--- config.mk ---
export PLATFORM = ihp-sg13g2
export DESIGN_NAME = data_bus_bridge_flat
export DESIGN_NICKNAME = d
export VERILOG_FILES = /design/src/rtl/data_bus_bridge_if.sv /design/src/rtl/data_bus_bridge.sv /design/src/flat_wrapper.sv
export SDC_FILE = /design/constraint.sdc
export NUM_CORES = 1
export LEC_CHECK = 0
export ABC_AREA = 1
export BUFFER_PORTS_ARGS = -buffer_cell sg13g2_buf_2
export CORE_ASPECT_RATIO = 1.4
export CORE_MARGIN = 17
export CORE_UTILIZATION = 40
export DETAILED_ROUTE_END_ITERATION = 10
export PLACE_DENSITY = 0.74
export SYNTH_ARGS = -nofsm -noshare
export SYNTH_HDL_FRONTEND = slang
export SYNTH_SLANG_ARGS = --single-unit
--- constraint.sdc ---
create_clock -name clk -period 3.6 [get_ports clk]
set_clock_uncertainty 0.15 [all_clocks]
set_input_delay 0.72 -clock clk [delete_from_list [all_inputs] [get_ports clk]]
set_output_delay 0.72 -clock clk [all_outputs]
set_load 0.01 [all_outputs]
--- src/rtl/data_bus_bridge_if.sv ---
// ----------------------------------------------------------------------------
// data_bus_bridge_if
//   Core data port as seen by the bridge: MEM-stage address, store/load
//   strobes, byte mask and store data going in; load valid and load data
//   coming back in the same cycle.
//
//   Modports
//     master : the core side (drives the request, receives the load data)
//     slave  : the bridge side (receives the request, returns the load data)
// ----------------------------------------------------------------------------
interface data_bus_bridge_if;
    logic [31:0] ip_data_addr;
    logic        ip_data_wr;
    logic [3:0]  ip_data_mask;
    logic [31:0] ip_data_from_proc;
    logic        ip_data_rd;
    logic        op_data_valid;
    logic [31:0] op_data_from_dmem;

    modport master (
        output ip_data_addr, ip_data_wr, ip_data_mask, ip_data_from_proc, ip_data_rd,
        input  op_data_valid, op_data_from_dmem
    );

    modport slave (
        input  ip_data_addr, ip_data_wr, ip_data_mask, ip_data_from_proc, ip_data_rd,
        output op_data_valid, op_data_from_dmem
    );
endinterface

--- src/rtl/data_bus_bridge.sv ---
// ----------------------------------------------------------------------------
// data_bus_bridge
//   Splits core data accesses between the data RAM and a 4 KiB MMIO page.
//   The MMIO page holds a console TX FIFO (drained over valid/ready) and a
//   free-running 64-bit cycle timer. Load data is returned combinationally.
//
//   MMIO word map (offset from MMIO_BASE)
//     0x000 TXDATA    write pushes wdata[7:0] when mask[0]; reads 0
//     0x004 STATUS    [0] full [1] empty [2] overflow (sticky) [15:8] count;
//                     any write clears overflow
//     0x008 MTIME_LO  reads mtime[31:0], latches mtime[63:32] into the shadow
//     0x00C MTIME_HI  reads the shadow latched by the last MTIME_LO read
//     0x010/0x014     MTIMECMP_LO/HI when TIMER_CMP_EN is defined, else 0
//
//   Ports
//     clk            core clock
//     reset          asynchronous assert, active-low; release is expected to
//                    be synchronised to clk upstream
//     bus            core data port (slave modport of data_bus_bridge_if)
//     op_ram_*       RAM request, passthrough except wr (masked by MMIO hit)
//     ip_ram_rdata   RAM asynchronous read data
//     op_tx_valid    TX FIFO head valid
//     op_tx_data     TX FIFO head byte (0 when empty)
//     ip_tx_ready    sink accepts the head byte when op_tx_valid is high
//     op_timer_irq   (TIMER_CMP_EN only) registered mtime >= mtimecmp
//
//   Configuration macro: TIMER_CMP_EN adds MTIMECMP and op_timer_irq.
// ----------------------------------------------------------------------------
module data_bus_bridge #(
    parameter int          TX_FIFO_DEPTH = 8,
    parameter logic [31:0] MMIO_BASE     = 32'hF000_0000
) (
    input  logic                clk,
    input  logic                reset,
    data_bus_bridge_if.slave    bus,
    output logic [31:0]         op_ram_addr,
    output logic                op_ram_wr,
    output logic [3:0]          op_ram_mask,
    output logic [31:0]         op_ram_wdata,
    input  logic [31:0]         ip_ram_rdata,
    output logic                op_tx_valid,
    output logic [7:0]          op_tx_data,
    input  logic                ip_tx_ready
`ifdef TIMER_CMP_EN
    ,
    output logic                op_timer_irq
`endif
);

    localparam int PTR_W = $clog2(TX_FIFO_DEPTH);
    localparam logic [PTR_W:0] DEPTH_CNT = (PTR_W + 1)'(TX_FIFO_DEPTH);

    localparam logic [9:0] W_TXDATA   = 10'd0;
    localparam logic [9:0] W_STATUS   = 10'd1;
    localparam logic [9:0] W_MTIME_LO = 10'd2;
    localparam logic [9:0] W_MTIME_HI = 10'd3;
`ifdef TIMER_CMP_EN
    localparam logic [9:0] W_CMP_LO   = 10'd4;
    localparam logic [9:0] W_CMP_HI   = 10'd5;
`endif

    // ------------------------------------------------------------------
    // Decode
    // ------------------------------------------------------------------
    logic       mmio_hit;
    logic [9:0] word;
    logic       mmio_wr;
    logic       push;
    logic       pop;
    logic       status_wr;
    logic       lo_read;

    assign mmio_hit  = (bus.ip_data_addr[31:12] == MMIO_BASE[31:12]);
    assign word      = bus.ip_data_addr[11:2];
    assign mmio_wr   = bus.ip_data_wr & mmio_hit;
    assign push      = mmio_wr & (word == W_TXDATA) & bus.ip_data_mask[0];
    assign status_wr = mmio_wr & (word == W_STATUS);
    assign lo_read   = bus.ip_data_rd & mmio_hit & (word == W_MTIME_LO);

    assign op_ram_addr  = bus.ip_data_addr;
    assign op_ram_wr    = bus.ip_data_wr & ~mmio_hit;
    assign op_ram_mask  = bus.ip_data_mask;
    assign op_ram_wdata = bus.ip_data_from_proc;

    // ------------------------------------------------------------------
    // TX FIFO: extra pointer bit distinguishes full from empty
    // ------------------------------------------------------------------
    logic [PTR_W:0] wr_ptr;
    logic [PTR_W:0] rd_ptr;
    logic [PTR_W:0] count;
    logic           full;
    logic           overflow;
    logic [7:0]     mem [TX_FIFO_DEPTH];

    assign count       = wr_ptr - rd_ptr;
    assign full        = (count == DEPTH_CNT);
    assign op_tx_valid = (wr_ptr != rd_ptr);
    assign pop         = op_tx_valid & ip_tx_ready;
    assign op_tx_data  = op_tx_valid ? mem[rd_ptr[PTR_W-1:0]] : 8'h00;

    // Full is taken from registered state, so a push into a full FIFO is
    // dropped even when the sink pops in the same cycle.
    logic [63:0] mtime;
    logic [31:0] mtime_hi_shadow;

    always_ff @(posedge clk or negedge reset) begin
        if (!reset) begin
            wr_ptr          <= '0;
            rd_ptr          <= '0;
            overflow        <= 1'b0;
            mtime           <= '0;
            mtime_hi_shadow <= '0;
        end else begin
            // NOTE: state updates use <= so every register samples the
            // pre-edge values, independent of statement order.
            mtime <= mtime + 64'd1;
            if (lo_read) begin
                mtime_hi_shadow <= mtime[63:32];
            end
            if (pop) begin
                rd_ptr <= rd_ptr + 1'b1;
            end
            if (push && !full) begin
                wr_ptr <= wr_ptr + 1'b1;
            end
            if (push && full) begin
                overflow <= 1'b1;
            end else if (status_wr) begin
                overflow <= 1'b0;
            end
        end
    end

    // NOTE: FIFO storage carries no reset; the pointers alone define which
    // entries are live, and the head is masked to 0 while empty.
    always_ff @(posedge clk) begin
        if (push && !full) begin
            mem[wr_ptr[PTR_W-1:0]] <= bus.ip_data_from_proc[7:0];
        end
    end

    // ------------------------------------------------------------------
    // Optional timer compare
    // ------------------------------------------------------------------
`ifdef TIMER_CMP_EN
    logic [63:0] mtimecmp;

    always_ff @(posedge clk or negedge reset) begin
        if (!reset) begin
            mtimecmp     <= '1;
            op_timer_irq <= 1'b0;
        end else begin
            for (int b = 0; b < 4; b++) begin
                if (mmio_wr && (word == W_CMP_LO) && bus.ip_data_mask[b]) begin
                    mtimecmp[8*b +: 8] <= bus.ip_data_from_proc[8*b +: 8];
                end
                if (mmio_wr && (word == W_CMP_HI) && bus.ip_data_mask[b]) begin
                    mtimecmp[32 + 8*b +: 8] <= bus.ip_data_from_proc[8*b +: 8];
                end
            end
            op_timer_irq <= (mtime >= mtimecmp);
        end
    end
`endif

    // ------------------------------------------------------------------
    // Load data
    // ------------------------------------------------------------------
    logic [31:0] mmio_rdata;

    always_comb begin
        // NOTE: default first so no path through the case leaves mmio_rdata
        // unassigned (which would infer a latch).
        mmio_rdata = '0;
        case (word)
            W_STATUS:   mmio_rdata = {16'h0, 8'(count), 5'h0, overflow, ~op_tx_valid, full};
            W_MTIME_LO: mmio_rdata = mtime[31:0];
            W_MTIME_HI: mmio_rdata = mtime_hi_shadow;
`ifdef TIMER_CMP_EN
            W_CMP_LO:   mmio_rdata = mtimecmp[31:0];
            W_CMP_HI:   mmio_rdata = mtimecmp[63:32];
`endif
            default:    mmio_rdata = '0;
        endcase
    end

    assign bus.op_data_valid     = bus.ip_data_rd;
    assign bus.op_data_from_dmem = mmio_hit ? mmio_rdata : ip_ram_rdata;

endmodule
--- src/flat_wrapper.sv ---
// flat-port wrapper written by rule: the top's interface ports become plain ports
module data_bus_bridge_flat 
#(
    parameter int          TX_FIFO_DEPTH = 8,
    parameter logic [31:0] MMIO_BASE     = 32'hF000_0000
)
  (clk, reset, op_ram_addr, op_ram_wr, op_ram_mask, op_ram_wdata, ip_ram_rdata, op_tx_valid, op_tx_data, ip_tx_ready, bus_ip_data_addr, bus_ip_data_wr, bus_ip_data_mask, bus_ip_data_from_proc, bus_ip_data_rd, bus_op_data_valid, bus_op_data_from_dmem);
  data_bus_bridge_if bus_i ();
  input  logic clk;
  input  logic reset;
  output logic [31:0] op_ram_addr;
  output logic op_ram_wr;
  output logic [3:0] op_ram_mask;
  output logic [31:0] op_ram_wdata;
  input  logic [31:0] ip_ram_rdata;
  output logic op_tx_valid;
  output logic [7:0] op_tx_data;
  input  logic ip_tx_ready;
  input wire logic [$bits(bus_i.ip_data_addr)-1:0] bus_ip_data_addr;
  input wire logic [$bits(bus_i.ip_data_wr)-1:0] bus_ip_data_wr;
  input wire logic [$bits(bus_i.ip_data_mask)-1:0] bus_ip_data_mask;
  input wire logic [$bits(bus_i.ip_data_from_proc)-1:0] bus_ip_data_from_proc;
  input wire logic [$bits(bus_i.ip_data_rd)-1:0] bus_ip_data_rd;
  output wire logic [$bits(bus_i.op_data_valid)-1:0] bus_op_data_valid;
  output wire logic [$bits(bus_i.op_data_from_dmem)-1:0] bus_op_data_from_dmem;
  assign bus_i.ip_data_addr = bus_ip_data_addr;
  assign bus_i.ip_data_wr = bus_ip_data_wr;
  assign bus_i.ip_data_mask = bus_ip_data_mask;
  assign bus_i.ip_data_from_proc = bus_ip_data_from_proc;
  assign bus_i.ip_data_rd = bus_ip_data_rd;
  assign bus_op_data_valid = bus_i.op_data_valid;
  assign bus_op_data_from_dmem = bus_i.op_data_from_dmem;
  data_bus_bridge #(.TX_FIFO_DEPTH(TX_FIFO_DEPTH), .MMIO_BASE(MMIO_BASE)) u_core (.clk(clk), .reset(reset), .bus(bus_i), .op_ram_addr(op_ram_addr), .op_ram_wr(op_ram_wr), .op_ram_mask(op_ram_mask), .op_ram_wdata(op_ram_wdata), .ip_ram_rdata(ip_ram_rdata), .op_tx_valid(op_tx_valid), .op_tx_data(op_tx_data), .ip_tx_ready(ip_tx_ready));
endmodule
==> results of run 1 <==
-- cell type report --
type                       instances  share of cell area [%]
inverter                         116                    3.37
clock inverter                     9                   0.261
tie                               64                    2.47
sequential                       169                    44.1
multi-input combinational        609                    31.4
clock buffer                      49                    8.00
timing repair buffer             230                    10.4
-- routing by layer --
metal,global-route usage [%],vias up,wire [um]
Metal5,0,-,21
Metal4,0.287,7,1150
Metal3,12.5,196,14300
Metal2,20.4,3489,18000
Metal1,-,3819,-
-- placed cells by master, fill, tap and decap left out, drive strengths merged, types with 14 or more instances in the layout --
cell,count
a21oi,52
a221oi,19
a22oi,43
buf,279
dfrbpq,169
inv,125
mux2,15
nand2,148
nand3,22
nand4,21
nor2,68
nor2b,14
nor3,24
o21ai,102
tiehi,64
xnor2,46
-- kinds of logic (layout without fill, tap and decap cells) --
kind of cell    count (synthesis)  count (layout)  share of synthesized area [%]
compound gates                219             219                           13.9
flops                         169             169                           52.8
mux                            15              15                           1.74
buf+inv                       231             404                           9.50
xor+xnor                       56              56                           5.19
other cells                     1              64                         0.0463
simple gates                  319             319                           16.8
-- stage by stage --
stage               total power, uW  hold slack (ns)  instances  worst slack, ns  area, um^2
floorplan                      2910            0.110       1073             1.09       16100
global placement               3120            0.120       1188            0.707       17200
detailed placement             3130            0.126       1188            0.661       17200
CTS                            5060            0.136       1246            0.625       18800
global route                   5210            0.146       1246            0.414       18800
finish                         5050            0.130       1246            0.654       18800
-- critical path: stages (launching register included) --
cell      delay, ns
dfrbpq_1       0.25
inv_1          0.18
nor2_1         0.13
nor4_1         0.31
nand2_1        0.23
inv_1          0.24
nand2_1        0.14
a22oi_1        0.12
buf_2          0.12
-- power by group --
part | total (uW) | switching, uW | internal (uW)
clock network | 1940 | 617 | 1320
logic | 523 | 330 | 193
registers | 2590 | 19.8 | 2570
total | 5050 | 967 | 4080
-- worst paths after layout --
| check | startpoint | to | slack, ns |
|---|---|---|---|
| setup / recovery | u_core.rd_ptr[0] | bus_op_data_from_dmem[1] | 0.65 |
| hold / removal | u_core.mtime[39] | u_core.mtime[39] | 0.13 |
| setup reg to reg | u_core.mtime[0] | u_core.mtime[56] | 0.90 |
| hold reg to reg | u_core.mtime[39] | u_core.mtime[39] | 0.13 |
| max in group asynchronous | reset | u_core.mtime_hi_shadow[23] | 1.94 |
| min in group asynchronous | reset | u_core.mtime[2] | 0.46 |
-- sequential cells by signal, summed over array words and instances, names as in the netlist --
name / cells
u_core.mem: 64
u_core.mtime: 64
u_core.mtime_hi_shadow: 32
u_core.overflow: 1
u_core.rd_ptr: 4
u_core.wr_ptr: 4
-- cell usage after synthesis --
library cell	number	area [um^2]
inv_1	115	626
nand2_2	2	21.8
nand2_1	146	1060
buf_1	106	769
nor4_1	6	65.3
and3_1	2	25.4
a21oi_1	52	472
nor2b_2	1	12.7
inv_2	1	7.26
nor2b_1	13	118
a221oi_1	19	276
a21o_1	3	38.1
buf_4	1	14.5
xor2_1	10	145
nand3_1	22	200
a22oi_1	43	466
nand2b_1	8	72.6
nor3_1	18	163
nor2_1	66	479
o21ai_1	102	925
xnor2_1	46	668
or4_1	3	43.5
tiehi	1	7.26
nor2_2	2	21.8
nor3_2	6	98.0
nand4_1	21	229
dfrbpq_1	169	8280
buf_2	8	72.6
and2_1	3	27.2
mux2_1	15	272
==> reports/results.txt, run 1 <==
Status = finished, violations left
ANT nets after route = 0
Deepest clock path buffer count = 3
Final hold vios = 0
Chip width = 201 um
Hold Path Cell Cnt = 1
DR pass1 iterations = 5
Drt drc = 0
Initial Util = 40.8%
Worst-skew pair later-pin latency = 0.37 ns
FMAX = 339 MHz
Antenna Cells = 0
Post-cts resize count = 0
Layout area overhead = 19.9%
Synthesis Warnings = 1
Seq/Total Area, Yosys = 52.8%
Failing checks = fanout limit
Peak VDD IR = 3840 uV
Post-synthesis cell count = 1010
Core area = 0.0384 mm^2
RePlAce Congestion = 0.521
Final period util = 81.8%
Vias in the first global route = 7665
Largest net degree at the start of global routing = 17
Post-DR vias/cell = 6.03
Register area = 0.00828 mm^2
Row cnt = 61
Via count = 7511
Die area = 0.0540 mm^2
Drt initial violations = 346
CP endpoint kind = output port
Worst path required time = 2.73 ns
Slew HR = 79.9%
TritonCTS buffer count = 49
Sum Neg Setup Slack = 0 ns
Drt total wl = 33500 um
Setup violators final = 0
Reg2reg path depth = 11
Startpoint types = register
Crit Path Category = reg -> out
Max-fanout violation count = 1
Final core utilization = 48.9%
Clk slew on worst S/H paths = 0.03 ns
CTS tree = built
Syn avg cell area = 15.5 um^2
Port bufs = 157
Sink Count = 169
Min Tclk post-route = 2.95 ns
Syn Std Cell Area = 0.0157 mm^2
First-pass GRT wire length = 51200 um
Nets = 1344
Setup bufs post-CTS = 0
Total global routing overflow = 0
IO Count = 216
Yosys cell types = 30
PwrDens = 269 mW/mm^2
H-tree Lvls = 5
Tot GR Track Use = 8.14%
CTS root buf = buf_8
Die H = 268 um
Hpwl dp = 26600 um
Initial antenna violation count = 0
RSZ-0062 raised after global routing = false
Hold-fix buffers at CTS = 0
HP Class = reg -> reg
N_taps = 0
Multi-input logic area = 0.00590 mm^2
Max-cap viol count = 0
Worst-path maximum fanout = 7
Fillers = 2228
#FFs+latches synth = 169
Pins Over Slew Limit = 0
WL per Instance = 26.9 um
Worst slew pin tran = 0.504 ns
Proportion of layout cells with a drive suffix above 1 = 17.8%
Worst path arrival time = 2.08 ns
Leak = 1.33 uW
No activity file was read; power rests on OpenSTA's default activity.
==> run 2, diff against run 1 <==
Settings changed: ABC_AREA 1 to 0, PLACE_DENSITY 0.74 to 0.76.
Clock period 3.6 ns to 2.41 ns, I/O delays scaled along.
==> run 2 against run 1 <==
Against the previous run:
- cell count fell by 14%
- critical path depth rose by 2
- setup slack worse by 0.48 ns
- via count down 15%
- clock-buffer cell count stayed put
- the run still ends with fanout limit unresolved
- sequential cell count stayed put
- first-iteration DRC count increased by 4.9%
- critical path type is now in -> out
==> reports/results.txt, run 2 <==
Status = finished, violations left (unchanged)
Failing checks = fanout limit (unchanged)
Sw frac = 16.7% (was 19.1%)
Drt drc = 0 (unchanged)
Die area = 0.0552 mm^2 (was 0.0540 mm^2)
Total power = 7500 uW (was 5050 uW)
Min Tclk post-route = 2.23 ns
Drt total wl = 29900 um (was 33500 um)
Layout area overhead = 19.1% (was 19.9%)
Critical path's largest stage delay = 0.14 ns (was 0.31 ns)
Initial antenna violation count = 0 (unchanged)
Commonest non-fill, non-tap cell in the layout = buf_2 (was dfrbpq_1)
Sink Count = 169 (unchanged)
Yosys top cell by area = dfrbpq_1 (unchanged)
Setup ws final = 0.177 ns (was 0.654 ns)
Clock power frac = 38.5% (was 38.4%)
Total global routing overflow = 0 (unchanged)
Worst-path maximum fanout = 8 (was 7)
CTS root buf = buf_8 (unchanged)
Seq/Total Area, Yosys = 51.5% (was 52.8%)
Die H = 271 um (was 268 um)
Clk slew on worst S/H paths = 0.03 ns (about the same)
Worst path required time = 1.78 ns (was 2.73 ns)
Syn Std Cell Area = 0.0161 mm^2 (was 0.0157 mm^2)
RSZ-0062 raised after global routing = false (unchanged)
Combinational power share = 9.8% (was 10.4%)
Leak = 1.41 uW (was 1.33 uW)
FMAX = 448 MHz
Crit Path Category = in -> out (was reg -> out)
Dpl ws = 0.167 ns (was 0.661 ns)
Deepest clock path buffer count = 3 (unchanged)
Psw = 1250 uW (was 967 uW)
Final period util = 92.7%
Post-synth top cells = 169 x dfrbpq_1, 112 x buf_1, 101 x mux2_1, 48 x nand2_1, 47 x xnor2_1 (was 169 x dfrbpq_1, 146 x nand2_1, 115 x inv_1, 106 x buf_1, 102 x o21ai_1)
Main synth FF type = dfrbpq_1 (unchanged)
Commonest cells after routing, fill and taps aside = 170 x buf_2, 169 x dfrbpq_1, 101 x mux2_1, 72 x buf_1, 64 x tiehi (was 169 x dfrbpq_1, 161 x buf_2, 146 x nand2_1, 124 x inv_1, 102 x o21ai_1)
Pins Over Slew Limit = 0 (unchanged)
Final core utilization = 48.4% (was 48.9%)
Delay-heaviest family, CP = buffers and inverters (was simple AND/OR/NAND/NOR gates)
Slowest CP cell = nor4_1 (unchanged)
HP Class = reg -> reg (unchanged)
Vias in the first global route = 6594 (was 7665)
Post-cts resize count = 0 (unchanged)
Worst-skew pair later-pin latency = 0.37 ns (about the same)
Nets = 1165 (was 1344)
Max-fanout violation count = 1 (unchanged)
WL per Instance = 28.0 um (was 26.9 um)
IO Count = 216 (unchanged)
Most frequent cell on the critical path = buf_2
Hold slack = 0.128 ns (was 0.130 ns)
Post-DR vias/cell = 5.97 (was 6.03)
Startpoint types = primary input (was register)
Via count = 6368 (was 7511)
Core area = 0.0396 mm^2 (was 0.0384 mm^2)
Synthesis Warnings = 1 (unchanged)
Setup bufs post-CTS = 0 (unchanged)
H-tree Lvls = 5 (unchanged)
Tot GR Track Use = 7.18% (was 8.14%)
Most common cell in the synthesized netlist = dfrbpq_1 (unchanged)
Syn avg cell area = 19.3 um^2 (was 15.5 um^2)
Max-cap viol count = 0 (unchanged)
Post-synthesis cell count = 833 (was 1010)
N_taps = 0 (unchanged)
Largest net degree at the start of global routing = 17 (unchanged)
PwrDens = 391 mW/mm^2 (was 269 mW/mm^2)
Worst path arrival time = 1.60 ns (was 2.08 ns)
DR pass1 iterations = 4 (was 5)
Initial Util = 40.6% (was 40.8%)
Slew HR = 85.1% (was 79.9%)
Top-area cell type share of the netlist area = 51.5% (was 52.8%)
Peak VDD IR = 3720 uV (was 3840 uV)
Hpwl dp = 23200 um (was 26600 um)
#FFs+latches synth = 169 (unchanged)
Setup violators final = 0 (unchanged)
Crit-path cells = buf_2, or2_1, nor4_1, nand4_1, buf_4, buf_4, buf_2, buf_1, a21o_1, buf_2 (was inv_1, nor2_1, nor4_1, nand2_1, inv_1, nand2_1, a22oi_1, buf_2)
Yosys cell types = 33 (was 30)
TritonCTS buffer count = 49 (unchanged)
Proportion of layout cells with a drive suffix above 1 = 21.8% (was 17.8%)
Main area contributors after synthesis = dfrbpq_1 51%, mux2_1 11%, buf_1 5.1%, xnor2_1 4.2%, mux4_1 3.8% (was dfrbpq_1 53%, nand2_1 6.8%, o21ai_1 5.9%, buf_1 4.9%, xnor2_1 4.3%)
CP endpoint kind = output port (unchanged)
RePlAce Congestion = 0.516 (was 0.521)
Port bufs = 157 (unchanged)
Worst slew pin tran = 0.375 ns (was 0.504 ns)
Antenna Cells = 0 (unchanged)
First-pass GRT wire length = 45600 um (was 51200 um)
Chip width = 203 um (was 201 um)
Worst path bufs/invs = 6 (was 3)
Hold-fix buffers at CTS = 0 (unchanged)
Sum Neg Setup Slack = 0 ns (unchanged)
Drt initial violations = 363 (was 346)
Final hold vios = 0 (unchanged)
CTS tree = built (unchanged)
Int Pwr = 6250 uW (was 4080 uW)
ANT nets after route = 0 (unchanged)
Sequential Power Share = 51.7% (was 51.2%)
Row cnt = 62 (was 61)
==> run 2: path summary, 6_finish.rpt <==
kind	slack, ns	depth (start not counted)	to	from
setup / recovery	0.18	10	bus_op_data_from_dmem[23]	bus_ip_data_addr[15]
hold / removal	0.13	1	u_core.mtime[63]	u_core.mtime[63]
setup reg to reg	0.46	7	u_core.mem[7][7]	u_core.rd_ptr[0]
hold reg to reg	0.13	1	u_core.mtime[63]	u_core.mtime[63]
max in group asynchronous	1.34	3	u_core.mtime_hi_shadow[6]	reset
min in group asynchronous	0.19	1	u_core.mtime[28]	reset
==> run 2: kinds of logic (layout without fill, tap and decap cells) <==
kind of cell / Yosys count / after routing / synth area share, %
buffers and inverters: 161 / 332 / 7.67
muxes: 117 / 117 / 15.2
xor gates and xnor gates: 78 / 78 / 7.04
and+or+nand+nor: 228 / 228 / 13.4
other: 1 / 64 / 0.0451
DFF: 169 / 169 / 51.5
AOI/OAI and AO/OA: 79 / 79 / 5.13
==> run 2: power groups by stage <==
stage / registers [uW] / clock network [uW] / logic, uW
CTS: 3880 / 2920 / 738
finish: 3870 / 2890 / 736
floorplan: 3880 / 0 / 568
global route: 3880 / 3050 / 783
detailed placement: 3910 / 0 / 737
global placement: 3910 / 0 / 729
==> run 2: layout make-up <==
| class | count | area, um^2 |
|---|---|---|
| clock buffers | 49 | 1500 |
| clock inverters | 9 | 49.0 |
| fillers | 2174 | 20400 |
| inverters | 26 | 142 |
| multi-input cells | 502 | 6560 |
| flip-flops and latches | 169 | 8280 |
| tie cells | 64 | 464 |
| repair buffers | 248 | 2160 |
==> run 2: metal layers <==
metal | track usage (%) | vias to the layer above | wire [um]
Metal1 | - | 3370 | -
Metal4 | 0.0406 | 2 | 551
Metal2 | 19.4 | 2880 | 17200
Metal3 | 10.4 | 116 | 12100
Metal5 | 0 | - | 5
==> run 2: metrics by stage <==
step | area (um^2) | cells
CTS | 19200 | 1067
global placement | 17600 | 1009
floorplan | 16500 | 896
finish | 19200 | 1067
global route | 19200 | 1067
detailed placement | 17600 | 1009
